**src/rtl/ppu_palette_pkg.sv**
```systemverilog
// Shared types, field layout and power-on colour table for the PPU palette store.
package ppu_palette_pkg;

    localparam int COLOR_W    = 6;
    localparam int ENTRIES    = 32;
    localparam int ADDR_W     = 5;
    localparam int SPRITE_BIT = 4;

    localparam logic [ADDR_W-1:0] LAST_ENTRY = ADDR_W'(ENTRIES - 1);

    typedef enum logic {
        INIT,
        RUN
    } ctrl_state_t;

    // One queued CPU write: target entry and colour.
    typedef struct packed {
        logic [ADDR_W-1:0]  addr;
        logic [COLOR_W-1:0] data;
    } wr_req_t;

    // Colour 0 of every palette, BG or sprite, resolves to the shared backdrop entry.
    function automatic logic [ADDR_W-1:0] lookup_addr(input logic       sprite,
                                                      input logic [1:0] palette,
                                                      input logic [1:0] color);
        return (color == 2'd0) ? '0 : {sprite, palette, color};
    endfunction

    // Sprite colour-0 slots alias onto the matching BG colour-0 slots.
    function automatic logic [ADDR_W-1:0] mirror_addr(input logic [ADDR_W-1:0] addr);
        logic [ADDR_W-1:0] mapped;
        mapped = addr;
        if (addr[1:0] == 2'b00)
            mapped[SPRITE_BIT] = 1'b0;
        return mapped;
    endfunction

    // Power-on colours, indexed by {palette, color}; the sprite set repeats the BG set.
    function automatic logic [COLOR_W-1:0] default_color(input logic [3:0] idx);
        logic [COLOR_W-1:0] c;
        case (idx)
            4'h1:                c = 6'h03;
            4'h2:                c = 6'h0C;
            4'h3:                c = 6'h30;
            4'h5:                c = 6'h3C;
            4'h6:                c = 6'h33;
            4'h7:                c = 6'h0F;
            4'h9:                c = 6'h30;
            4'hA:                c = 6'h03;
            4'hB:                c = 6'h0C;
            4'hD, 4'hE, 4'hF:    c = 6'h30;
            default:             c = 6'h00;
        endcase
        return c;
    endfunction

endpackage

```
**src/rtl/palette_wr_fifo.sv**
```systemverilog
// Small FIFO holding CPU palette writes until a render-free cycle drains them.
// The caller guarantees push only when not full and pop only when not empty.
module palette_wr_fifo
    import ppu_palette_pkg::*;
#(
    parameter int DEPTH = 4
) (
    input  logic                       clk,
    input  logic                       rst,
    input  logic                       push,
    input  wr_req_t                    push_req,
    input  logic                       pop,
    output wr_req_t                    head_req,
    output logic [$clog2(DEPTH):0]     count
);

    localparam int PTR_W = $clog2(DEPTH);
    localparam int CNT_W = PTR_W + 1;
    localparam logic [PTR_W-1:0] PTR_ONE = PTR_W'(1);
    localparam logic [CNT_W-1:0] CNT_ONE = CNT_W'(1);

    wr_req_t          mem [DEPTH];
    logic [PTR_W-1:0] wr_ptr;
    logic [PTR_W-1:0] rd_ptr;

    // Pointer and occupancy tracking; pointers wrap modulo DEPTH.
    always_ff @(posedge clk or posedge rst) begin
        if (rst) begin
            wr_ptr <= '0;
            rd_ptr <= '0;
            count  <= '0;
        end else begin
            // NOTE: sequential state uses non-blocking assignments so every
            // register samples pre-edge values regardless of statement order.
            if (push) wr_ptr <= wr_ptr + PTR_ONE;
            if (pop)  rd_ptr <= rd_ptr + PTR_ONE;
            case ({push, pop})
                2'b10:   count <= count + CNT_ONE;
                2'b01:   count <= count - CNT_ONE;
                default: count <= count;
            endcase
        end
    end

    // Entry storage.
    // NOTE: storage is deliberately not reset; occupancy comes from the reset
    // pointers/count, so stale contents are never observed.
    always_ff @(posedge clk) begin
        if (push) mem[wr_ptr] <= push_req;
    end

    assign head_req = mem[rd_ptr];

endmodule

```
**src/rtl/palette_ram_ctrl.sv**
```systemverilog
// Palette store for the PPU colour path: loads default colours after reset,
// serves one render lookup per cycle and drains queued CPU writes in cycles
// without a lookup.
module palette_ram_ctrl
    import ppu_palette_pkg::*;
#(
    parameter int FIFO_DEPTH = 4
) (
    input  logic               clk,
    input  logic               rst,
    input  logic               rd_valid,
    input  logic               rd_sprite,
    input  logic [1:0]         rd_palette,
    input  logic [1:0]         rd_color,
    output logic [COLOR_W-1:0] system_color,
    output logic               color_valid,
    input  logic               cpu_wr_valid,
    input  logic [ADDR_W-1:0]  cpu_wr_addr,
    input  logic [COLOR_W-1:0] cpu_wr_data,
    output logic               cpu_wr_ready,
    output logic               wr_pending,
    output logic               init_done
);

    localparam int CNT_W = $clog2(FIFO_DEPTH) + 1;
    localparam logic [CNT_W-1:0]  FULL_CNT = CNT_W'(FIFO_DEPTH);
    localparam logic [ADDR_W-1:0] IDX_ONE  = ADDR_W'(1);

    ctrl_state_t        state;
    ctrl_state_t        next_state;
    logic [ADDR_W-1:0]  init_idx;

    logic [COLOR_W-1:0] store [ENTRIES];
    logic               st_we;
    logic [ADDR_W-1:0]  st_waddr;
    logic [COLOR_W-1:0] st_wdata;

    logic               fifo_push;
    logic               fifo_pop;
    wr_req_t            fifo_in;
    wr_req_t            fifo_head;
    logic [CNT_W-1:0]   fifo_count;

    logic               lookup_en;
    logic [ADDR_W-1:0]  rd_addr;

    assign init_done    = (state == RUN);
    assign cpu_wr_ready = (state == RUN) && (fifo_count < FULL_CNT);
    assign wr_pending   = (fifo_count != '0);
    assign fifo_push    = cpu_wr_valid && cpu_wr_ready;
    assign fifo_in      = '{addr: cpu_wr_addr, data: cpu_wr_data};
    assign lookup_en    = rd_valid && (state == RUN);
    assign rd_addr      = lookup_addr(rd_sprite, rd_palette, rd_color);

    palette_wr_fifo #(
        .DEPTH (FIFO_DEPTH)
    ) u_wr_fifo (
        .clk      (clk),
        .rst      (rst),
        .push     (fifo_push),
        .push_req (fifo_in),
        .pop      (fifo_pop),
        .head_req (fifo_head),
        .count    (fifo_count)
    );

    // State register and init index sweep.
    always_ff @(posedge clk or posedge rst) begin
        if (rst) begin
            state    <= INIT;
            init_idx <= '0;
        end else begin
            state <= next_state;
            if (state == INIT)
                init_idx <= init_idx + IDX_ONE;
        end
    end

    // Next state and store write port: default load during INIT, queue drain in RUN.
    always_comb begin
        // NOTE: every output of this block gets a default first so no path
        // leaves a signal unassigned and no latch is inferred.
        next_state = state;
        st_we      = 1'b0;
        st_waddr   = '0;
        st_wdata   = '0;
        fifo_pop   = 1'b0;
        case (state)
            INIT: begin
                st_we    = 1'b1;
                st_waddr = init_idx;
                st_wdata = default_color(init_idx[3:0]);
                if (init_idx == LAST_ENTRY)
                    next_state = RUN;
            end
            RUN: begin
                if (wr_pending && !rd_valid) begin
                    fifo_pop = 1'b1;
                    st_we    = 1'b1;
                    st_waddr = mirror_addr(fifo_head.addr);
                    st_wdata = fifo_head.data;
                end
            end
            default: next_state = INIT;
        endcase
    end

    // Palette store; contents are rebuilt by INIT after every reset.
    always_ff @(posedge clk) begin
        if (st_we) store[st_waddr] <= st_wdata;
    end

    // Registered render lookup; system_color holds its last value when idle.
    always_ff @(posedge clk or posedge rst) begin
        if (rst) begin
            system_color <= '0;
            color_valid  <= 1'b0;
        end else begin
            color_valid <= lookup_en;
            if (lookup_en)
                system_color <= store[rd_addr];
        end
    end

endmodule

```
**config.mk**
```make
export PLATFORM = asap7
export DESIGN_NAME = palette_ram_ctrl
export DESIGN_NICKNAME = d
export VERILOG_FILES = /design/src/rtl/ppu_palette_pkg.sv /design/src/rtl/palette_wr_fifo.sv /design/src/rtl/palette_ram_ctrl.sv
export SDC_FILE = /design/constraint.sdc
export NUM_CORES = 1
export LEC_CHECK = 0
export ABC_CLOCK_PERIOD_IN_PS = 380
export BUFFER_PORTS_ARGS = -buffer_cell BUFx4_ASAP7_75t_R
export CORE_UTILIZATION = 34
export CORNER = TC
export DETAILED_ROUTE_END_ITERATION = 16
export HOLD_SLACK_MARGIN = 2.0
export PLACE_DENSITY = 0.6
export SLEW_MARGIN = 20
export SYNTH_ARGS = -nofsm -noshare
export SYNTH_HDL_FRONTEND = slang
export SYNTH_SLANG_ARGS = --single-unit
```
**constraint.sdc**
```tcl
# times in ps, capacitances in fF
create_clock -name clk -period 380 [get_ports clk]
set_input_delay 19 -clock clk [delete_from_list [all_inputs] [get_ports clk]]
set_output_delay 19 -clock clk [all_outputs]
set_load 0.5 [all_outputs]
```
==> flow_summary.toml, run 1 <==
[worst_setup_path]
cp_slowest_stage_delay_ps = 71
critPathArrivalTime_ps = 459
path_max_fanout = 48
crit_top_cell = "BUFx6f"
r2r-start = "u_wr_fifo.rd_ptr[0]$_DFFE_PP0P_"
critPathLaunchType = "register"
crit_required_ps = 457
r2r_end = "store[1][1]$_DFFE_PP_"
crit_slowest_cell = "DFFASRHQNx1"
criticalPathCategory = "register to register"
worst_r2r_path_depth = 8
r2r_slack_ps = -2
critPathBufInv = 2
cp-end-kind = "register"
crit_path_cell_trace = "BUFx6f, NAND2x1, OA211x2, OR4x1, AO22x2, BUFx6f, OR5x1, OA21x2"
critPathTopFamily = "simple AND/OR/NAND/NOR gates"

[floorplanning]
num_rows = 84
core_sq_um = 516
die_w_um = 24.8
ios = 30
die-area_sq_um = 616
die_height_um = 24.8
start_util_pct = 34.3

[timing]
final.setup_skew_ps = 6.22
layout_setup_ws_ps = -1.91
slew_violations = 0
hold_viol = 0
relSlewSlack_pct = 33.1
hold_ws_ps = 4.50
setup_viol = 7
fin_crit_sh_pct = 101
min_period_ps = 382
rsz0062_at_grt = "true"
worst_slew_pin_slew_ps = 214
max_freq_mhz = 2620

[logic_synthesis]
yosys_warnings = 1
synth_common_cells = "DFFHQNx1, OA21x2, INVx1, BUFx2, OR4x1"
avgSynthCellArea_sq_um = 0.126
yosysUniqueCellTypes = 42
syn_inst = 1399
yosysTopAreaCell = "DFFHQNx1"
synth_top_cell_area_share_pct = 34.8
synthesis.area_sq_um = 177
synth_seq_cells = 231
synthArstFlopShare_pct = 8.66
synth.most_common_cell = "DFFHQNx1"
synth.area.top_cells = "DFFHQNx1, OA21x2, OR4x1"
ys.flop_type = "DFFHQNx1"
yosysSeqAreaShare_pct = 39.1

[hold_path]
whs_endpoint = "u_wr_fifo.mem[2][9]$_DFFE_PP_"
hold_class = "input pin to register"
min_from = "cpu_wr_addr[3]"
hold_depth = 4

[run_status]
status = "finished, violations left"
failed_checks = "setup timing"

[clock_tree]
clk-insertion-delay-late_ps = 85
cts.clk_slew.worst_paths_ps = 17
htreeDepth = 1
clk_path_buf_depth = 3
cts_buffers = 15
cts-root-buf = "BUFx8"
clkSinkCount = 231
cts_tree = "built"

[power]
power_uw = 3520
ir_drop_mv = 7.25
p_per_area_nw_per_um2 = 18500
p_leak_uw = 0.166

[route]
ant_nets = 0
routed_via_density = 7.93
drt-total-wl_um = 4080
firstDrtPassIters = 5
drc = 0
wire_per_inst_um = 2.54
vias = 12700
drt-initial-drc-count = 289

[global_routing]
grtUsageTotal_pct = 7.82
grt_pass1_wl_um = 6200
grt_start_max_net_pins = 57
grt-ovfl-total = 0
grt_pass1_vias = 11100

[layout]
syn_to_final_growth_pct = 7.61
nets = 1449
drive_above_1_share_pct = 33.5
diodes = 0
fin_area_sq_um = 190
fin_util_pct = 36.9

[placed_design]
dp_hpwl_um = 2680
pre_cts_ws_ps = 9.04
placed_area_sq_um = 181
port_buffers = 29
gp_congestion = 0.568

[flow_run]
drv_cap = 0
-- final cells by class --
| class | count | area [sq um] |
|---|---|---|
| clock buffer | 22 | 5.61 |
| clock inverter | 3 | 0.335 |
| fill | 2435 | 325 |
| inverter | 185 | 8.11 |
| multi-input combinational | 854 | 89.6 |
| sequential | 231 | 69.1 |
| tap | 168 | 4.90 |
| tie | 20 | 0.875 |
| timing repair buffer | 122 | 11.9 |
-- metal layers --
metal / wire length (um) / track usage (%) / vias to the layer above
M1: - / - / 4896
M2: 1780 / 20.2 / 7137
M3: 1920 / 15.4 / 658
M4: 334 / 1.53 / 34
M5: 44 / 0.735 / 0
M6: 0 / 0 / 0
M7: 0 / 0 / -
-- metrics by stage --
| step | instances | TNS (ps) |
|---|---|---|
| after floorplan | 1418 | 0 |
| after global placement | 1536 | 0 |
| after detailed placement | 1536 | 0 |
| after CTS | 1602 | 0 |
| after global routing | 1605 | -185 |
| final | 1605 | -6.81 |
-- cells in the final DEF, fill, tap and decap left out, types with 23 or more instances in the layout --
cell type,instances
OA21x2,203
AOI21x1,39
BUFx3,29
OR3x1,23
NOR2x1,57
INVx1,184
OR4x1,89
OR5x1,44
AO21x1,88
BUFx2,44
NAND2x1,71
DFFHQNx1,211
AND2x2,44
OA211x2,43
AND3x1,45
BUFx4,29
-- cell families after synthesis --
logic type | share of synthesized area [%]
AOI/OAI and AO/OA | 27.2
and+or+nand+nor | 22.5
other | 0.0247
DFF | 39.1
buffers and inverters | 10.4
xor gates and xnor gates | 0.816
-- worst min-delay path, cell delays in order --
cell	delay (ps)
BUFx2	15
BUFx4	24
BUFx2	22
OA21x2	24
-- repair_timing --
action                                  in CTS  in global routing
setup buffers                                0                  1
gates resized for setup                      0                  4
endpoints found under the hold margin       70                  3
endpoints found under the setup margin       0                 50
hold buffers                                41                  2
-- registers in the layout, indices dropped and copies added, names as in the netlist --
register / count
u_wr_fifo.rd_ptr: 2
system_color: 6
color_valid: 1
store: 167
u_wr_fifo.wr_ptr: 2
u_wr_fifo.count: 3
init_done: 1
u_wr_fifo.mem: 44
init_idx: 5
-- where the power goes --
part | internal [uW] | switching, uW
clock network | 313 | 265
logic | 729 | 844
registers | 1210 | 155
total | 2250 | 1260
-- worst max path at each step --
stage                                               start  depth (start not counted)                      to
after detailed placement  u_wr_fifo.rd_ptr[0]$_DFFE_PP0P_                          8   store[0][1]$_DFFE_PP_
after floorplan           u_wr_fifo.rd_ptr[0]$_DFFE_PP0P_                          8  store[13][0]$_DFFE_PP_
final                     u_wr_fifo.rd_ptr[0]$_DFFE_PP0P_                          8   store[1][1]$_DFFE_PP_
after CTS                 u_wr_fifo.rd_ptr[0]$_DFFE_PP0P_                          8   store[0][4]$_DFFE_PP_
after global routing      u_wr_fifo.rd_ptr[0]$_DFFE_PP0P_                          7   store[3][4]$_DFFE_PP_
after global placement    u_wr_fifo.rd_ptr[0]$_DFFE_PP0P_                          8   store[0][4]$_DFFE_PP_
Note: power is estimated with default switching activity, not from simulation.
==> run 2, diff against run 1 <==
- SETUP_SLACK_MARGIN: default -> 5.0
==> flow_summary.toml, run 2 (same netlist as run 1, synthesis figures left out) <==
[worst_setup_path]
criticalPathCategory = "register to register"
crit_path_cell_trace = "BUFx6f, NAND2x1, OA211x2, OR4x1, AO22x2, BUFx10, OR5x1, OA21x2"
critPathArrivalTime_ps = 475
path_max_fanout = 56
crit_slowest_cell = "DFFASRHQNx1"
cp-end-kind = "register"
cp_slowest_stage_delay_ps = 77
critPathTopFamily = "simple AND/OR/NAND/NOR gates"
critPathBufInv = 2
critPathLaunchType = "register"
crit_required_ps = 458

[layout]
fin_util_pct = 37.3
diodes = 0
final_cell_mix = "DFFHQNx1, OA21x2, INVx1"
largest_reg_flops = 167
top_register = "store"
syn_to_final_growth_pct = 8.68
final_common_cell = "DFFHQNx1"
reg_top3 = "store: 167 flops, u_wr_fifo.mem: 44 flops, system_color: 6 flops"
nets = 1456
drive_above_1_share_pct = 34.6

[global_routing]
use_m2_pct = 20.2
grt_pass1_wl_um = 6200
top_usage_layer = "M2"
grt-ovfl-total = 0
grtUsageTotal_pct = 7.82
grt_start_max_net_pins = 57
grt_pass1_vias = 11100
grt_use_m4_pct = 1.53
use_m3_pct = 15.4

[route]
firstDrtPassIters = 4
drt-total-wl_um = 4080
vias = 12800
drt-initial-drc-count = 303
wire_per_inst_um = 2.53
ant_nets = 0
drc = 0
routed_via_density = 7.91

[floorplanning]
start_util_pct = 34.3
ios = 30
die_w_um = 24.8
core_sq_um = 516
die_height_um = 24.8
num_rows = 84
die-area_sq_um = 616

[timing]
final.setup_skew_ps = 6.81
hold_ws_ps = 3.92
rsz0062_at_grt = "true"
hold_viol = 0
fin_crit_sh_pct = 104
max_freq_mhz = 2520
setup_viol = 28
relSlewSlack_pct = 33.9
worst_slew_pin_slew_ps = 211
slew_violations = 0
min_period_ps = 397
layout_setup_ws_ps = -16.9

[clock_tree]
cts_buffers = 15
htreeDepth = 1
clk_path_buf_depth = 3
clk-insertion-delay-late_ps = 85
cts.clk_slew.worst_paths_ps = 18
clkSinkCount = 231
cts-root-buf = "BUFx8"
cts_tree = "built"

[run_status]
status = "finished, violations left"
failed_checks = "setup timing"

[power]
p_leak_uw = 0.169
p_per_area_nw_per_um2 = 18500
ir_drop_mv = 7.74

[placed_design]
pre_cts_ws_ps = 9.04
dp_hpwl_um = 2680
gp_congestion = 0.568
port_buffers = 29

[hold_path]
hold_class = "input pin to register"

[flow_run]
drv_cap = 0
## run 2: changes by cell type in the layout (fill, tap and decap cells not counted), moves of 2 or more
cell,before,now
NOR3x2,3,9
INVx2,1,3
BUFx3,29,31
BUFx12f,0,2
NOR3x1,9,3
INVx1,184,182
## run 2: layer usage
| metal | up-vias | wire length (um) |
|---|---|---|
| M7 | - | 0 |
| M2 | 7161 | 1770 |
| M5 | 0 | 45 |
| M6 | 0 | 0 |
| M1 | 4906 | - |
| M4 | 39 | 335 |
| M3 | 645 | 1940 |
## run 2: timing repair
item / in CTS / in global routing
setup buffers: 0 / 7
endpoints found under the hold margin: 70 / 3
hold buffers: 41 / 2
gates resized for setup: 0 / 22
setup endpoints to repair: 0 / 79
## run 2: per-stage QoR
stage	std cells	TNS (ps)	total power, uW	cell area [sq um]
finish	1612	-235	3560	192
global route	1612	-190	3680	192
CTS	1602	0	3510	190
detailed placement	1536	0	2920	181
global placement	1536	0	2910	181
floorplan	1418	0	2750	178
## run 2: layout make-up
| cell class | count | area [sq um] |
|---|---|---|
| clock buffers | 22 | 5.61 |
| repair buffers | 129 | 12.9 |
| tie cells | 20 | 0.875 |
| clock inverters | 3 | 0.335 |
| multi-input cells | 854 | 90.5 |
| fillers | 2437 | 323 |
| flip-flops and latches | 231 | 69.1 |
| well taps | 168 | 4.90 |
| inverters | 185 | 8.14 |
## run 2: final timing paths
| kind | start | end | slack [ps] | cells past startpoint |
|---|---|---|---|---|
| hold reg to reg | store[23][4]$_DFFE_PP_ | store[23][4]$_DFFE_PP_ | 52 | 1 |
| setup reg to reg | u_wr_fifo.rd_ptr[0]$_DFFE_PP0P_ | store[9][1]$_DFFE_PP_ | -17 | 8 |
| max in group asynchronous | rst | system_color[4]$_DFFE_PP0P_ | 328 | 3 |
| min in group asynchronous | rst | u_wr_fifo.wr_ptr[0]$_DFFE_PP0P_ | 9 | 3 |
| hold / removal | cpu_wr_addr[3] | u_wr_fifo.mem[2][9]$_DFFE_PP_ | 4 | 4 |
| setup / recovery | u_wr_fifo.rd_ptr[0]$_DFFE_PP0P_ | store[9][1]$_DFFE_PP_ | -17 | 8 |
## run 2: where the power goes
part / internal (uW) / switching [uW] / total [uW]
clock: 313 / 265 / 578
combinational: 754 / 865 / 1620
sequential: 1210 / 156 / 1370
## run 2: tightest hold or removal path: cells and delay by family
family                 cells  cell delay [ps]
AOI/OAI and AO/OA          1               24
buffers and inverters      3               60
==> run 3, diff against run 2 <==
- CORE_UTILIZATION: 34 -> 50
- PLACE_DENSITY: 0.6 -> 0.68
- SYNTH_HIERARCHICAL: default -> 1
- SYNTH_MINIMUM_KEEP_SIZE: default -> 0
==> flow_summary.toml, run 3 <==
[floorplanning]
ios = 30
die_height_um = 20.2
num_rows = 67
core_sq_um = 328
die_w_um = 20.2
start_util_pct = 50.6
die-area_sq_um = 409

[clock_tree]
htreeDepth = 1
cts-root-buf = "BUFx4"
clk-insertion-delay-late_ps = 100
cts_tree = "built"
clkSinkCount = 236
cts.clk_slew.worst_paths_ps = 16
cts_buffers = 29
clk_path_buf_depth = 3

[logic_synthesis]
yosysTopAreaCell = "DFFHQNx1"
synth_compound_area_share_pct = 28.0
yosysUniqueCellTypes = 40
synth_adder_area_share_pct = 0
synth.area.top_cells = "DFFHQNx1, OA21x2, NAND2x1"
yosys_warnings = 33
syn_inst = 1259
synth_common_cells = "DFFHQNx1, NAND2x1, OA21x2, AO21x1, INVx1"
ys.flop_type = "DFFHQNx1"
synth_top_cell_area_share_pct = 37.9
synthSimpleGateAreaFrac_pct = 20.7
synth_seq_cells = 236
synthesis.area_sq_um = 166
synthArstFlopShare_pct = 8.47
synth.most_common_cell = "DFFHQNx1"
synth_comb_area_leader = "compound AO/OA/AOI/OAI gates"
yosysSeqAreaShare_pct = 42.5
avgSynthCellArea_sq_um = 0.132
synthXorXnorAreaFrac_pct = 1.07

[hold_path]
whs_endpoint = "system_color[3]$_DFFE_PP0P_"
hold_depth = 5
hold_class = "input pin to register"
min_from = "rd_sprite"

[layout]
drive_above_1_share_pct = 39.3
final_cell_mix = "DFFHQNx1, NAND2x1, OA21x2"
reg_top3 = "store: 172 flops, u_wr_fifo/mem: 44 flops, system_color: 6 flops"
final-instance-count-excl-fill = 1512
fillerInstances = 1697
fin_util_pct = 55.8
fin_area_sq_um = 183
nets = 1381
syn_to_final_growth_pct = 10.3
top_register = "store"
largest_reg_flops = 172
final_common_cell = "DFFHQNx1"
diodes = 0

[placed_design]
placed_area_sq_um = 170
dp_hpwl_um = 2180
gp_congestion = 0.581
port_buffers = 29
post-place-cells = 1391

[worst_setup_path]
critPathLaunchType = "register"
r2r_end = "store[3][2]$_DFFE_PP_"
criticalPathCategory = "register to register"
cp-end-kind = "register"
worst_r2r_path_depth = 11
r2r_slack_ps = -0.6
crit_required_ps = 465
r2r-start = "u_wr_fifo/rd_ptr[0]$_DFFE_PP0P_"
path_max_fanout = 12
critPathArrivalTime_ps = 465

[timing]
hold_ws_ps = 12.0
fin_crit_sh_pct = 100
hold_viol = 0
final.setup_skew_ps = 6.34
setup_viol = 6
relSlewSlack_pct = 57.4
slew_violations = 0
layout_setup_ws_ps = -0.639
max_freq_mhz = 2630
min_period_ps = 381
rsz0062_at_grt = "true"
worst_slew_pin_slew_ps = 136

[route]
drt-total-wl_um = 3320
wire_per_inst_um = 2.20
drt-initial-drc-count = 295
firstDrtPassIters = 4
drc = 0
ant_nets = 0
routed_via_density = 7.35
vias = 11100

[run_status]
status = "finished, violations left"
failed_checks = "setup timing"

[global_routing]
grtUsageTotal_pct = 9.79
grt_pass1_vias = 10300
grt-ovfl-total = 0
grt_pass1_wl_um = 5210
grt_start_max_net_pins = 30

[power]
p_per_area_nw_per_um2 = 19200
ir_drop_mv = 4.51
p_leak_uw = 0.160

[flow_run]
drv_cap = 0
==> run 3: worst max-delay path by stage <==
stage | startpoint | end | slack, ps | cells past startpoint
2_1_floorplan | u_wr_fifo/rd_ptr[0]$_DFFE_PP0P_ | store[0][3]$_DFFE_PP_ | -15 | 13
3_3_place_gp | u_wr_fifo/rd_ptr[0]$_DFFE_PP0P_ | store[0][4]$_DFFE_PP_ | 4 | 11
3_5_place_dp | u_wr_fifo/rd_ptr[0]$_DFFE_PP0P_ | store[0][4]$_DFFE_PP_ | -0.5 | 11
4_1_cts | u_wr_fifo/rd_ptr[0]$_DFFE_PP0P_ | store[6][4]$_DFFE_PP_ | -3 | 10
5_1_grt | u_wr_fifo/rd_ptr[0]$_DFFE_PP0P_ | store[13][4]$_DFFE_PP_ | -11 | 10
6_report | u_wr_fifo/rd_ptr[0]$_DFFE_PP0P_ | store[3][2]$_DFFE_PP_ | -0.6 | 11
==> run 3: metrics by stage <==
| stage | setup TNS, ps | setup WS [ps] | power (uW) |
|---|---|---|---|
| floorplan | -59.0 | -14.8 | 2780 |
| global placement | 0 | 3.95 | 2920 |
| detailed placement | -0.497 | -0.497 | 2920 |
| CTS | -11.3 | -2.95 | 3510 |
| global route | -543 | -10.5 | 3630 |
| finish | -2.26 | -0.639 | 3520 |
==> run 3: repair_timing <==
item,in CTS,in global routing
pin swaps,7,1
endpoints found under the setup margin,73,148
gates cloned,1,0
setup buffers,0,1
gates resized for setup,9,9
hold buffers,71,0
hold endpoints to repair,72,0
==> run 3: critical path, cell delays in order, from the launching register on <==
cell and delay, ps:
DFFASRHQNx1 71, BUFx6f 27, NAND2x1 9, OA211x2 35, AO21x2 31, OA21x2 28, OA211x2 32, OA21x2 29
OR3x1 34, BUFx6f 27, NAND2x2 15, OA21x2 22
==> run 3: metal layers <==
layer	up-vias	routed length (um)	global-route usage (%)
M6	0	0	0
M4	66	238	1.81
M3	450	1650	20.5
M5	0	73	1.60
M7	-	0	0
M1	4418	-	-
M2	6183	1360	23.4
==> run 3: layout make-up <==
| cell class | count | area, sq um | share of cell area, % |
|---|---|---|---|
| tie cells | 20 | 0.875 | 0.478 |
| flip-flops and latches | 236 | 70.6 | 38.5 |
| multi-input cells | 829 | 83.8 | 45.7 |
| well taps | 134 | 3.91 | 2.13 |
| clock buffers | 47 | 6.39 | 3.49 |
| repair buffers | 149 | 13.3 | 7.28 |
| clock inverters | 1 | 0.0729 | 0.0398 |
| inverters | 96 | 4.27 | 2.33 |
==> run 3: where the power goes <==
group / total [uW] / internal [uW] / switching [uW]
combinational: 1470 / 804 / 666
clock: 558 / 304 / 254
sequential: 1490 / 1280 / 210
==> run 3: cell families after synthesis <==
logic type,after synthesis
AO/OA/AOI/OAI,436
AND/OR/NAND/NOR,382
flip-flops,236
buffers and inverters,192
XOR/XNOR,11
other,2
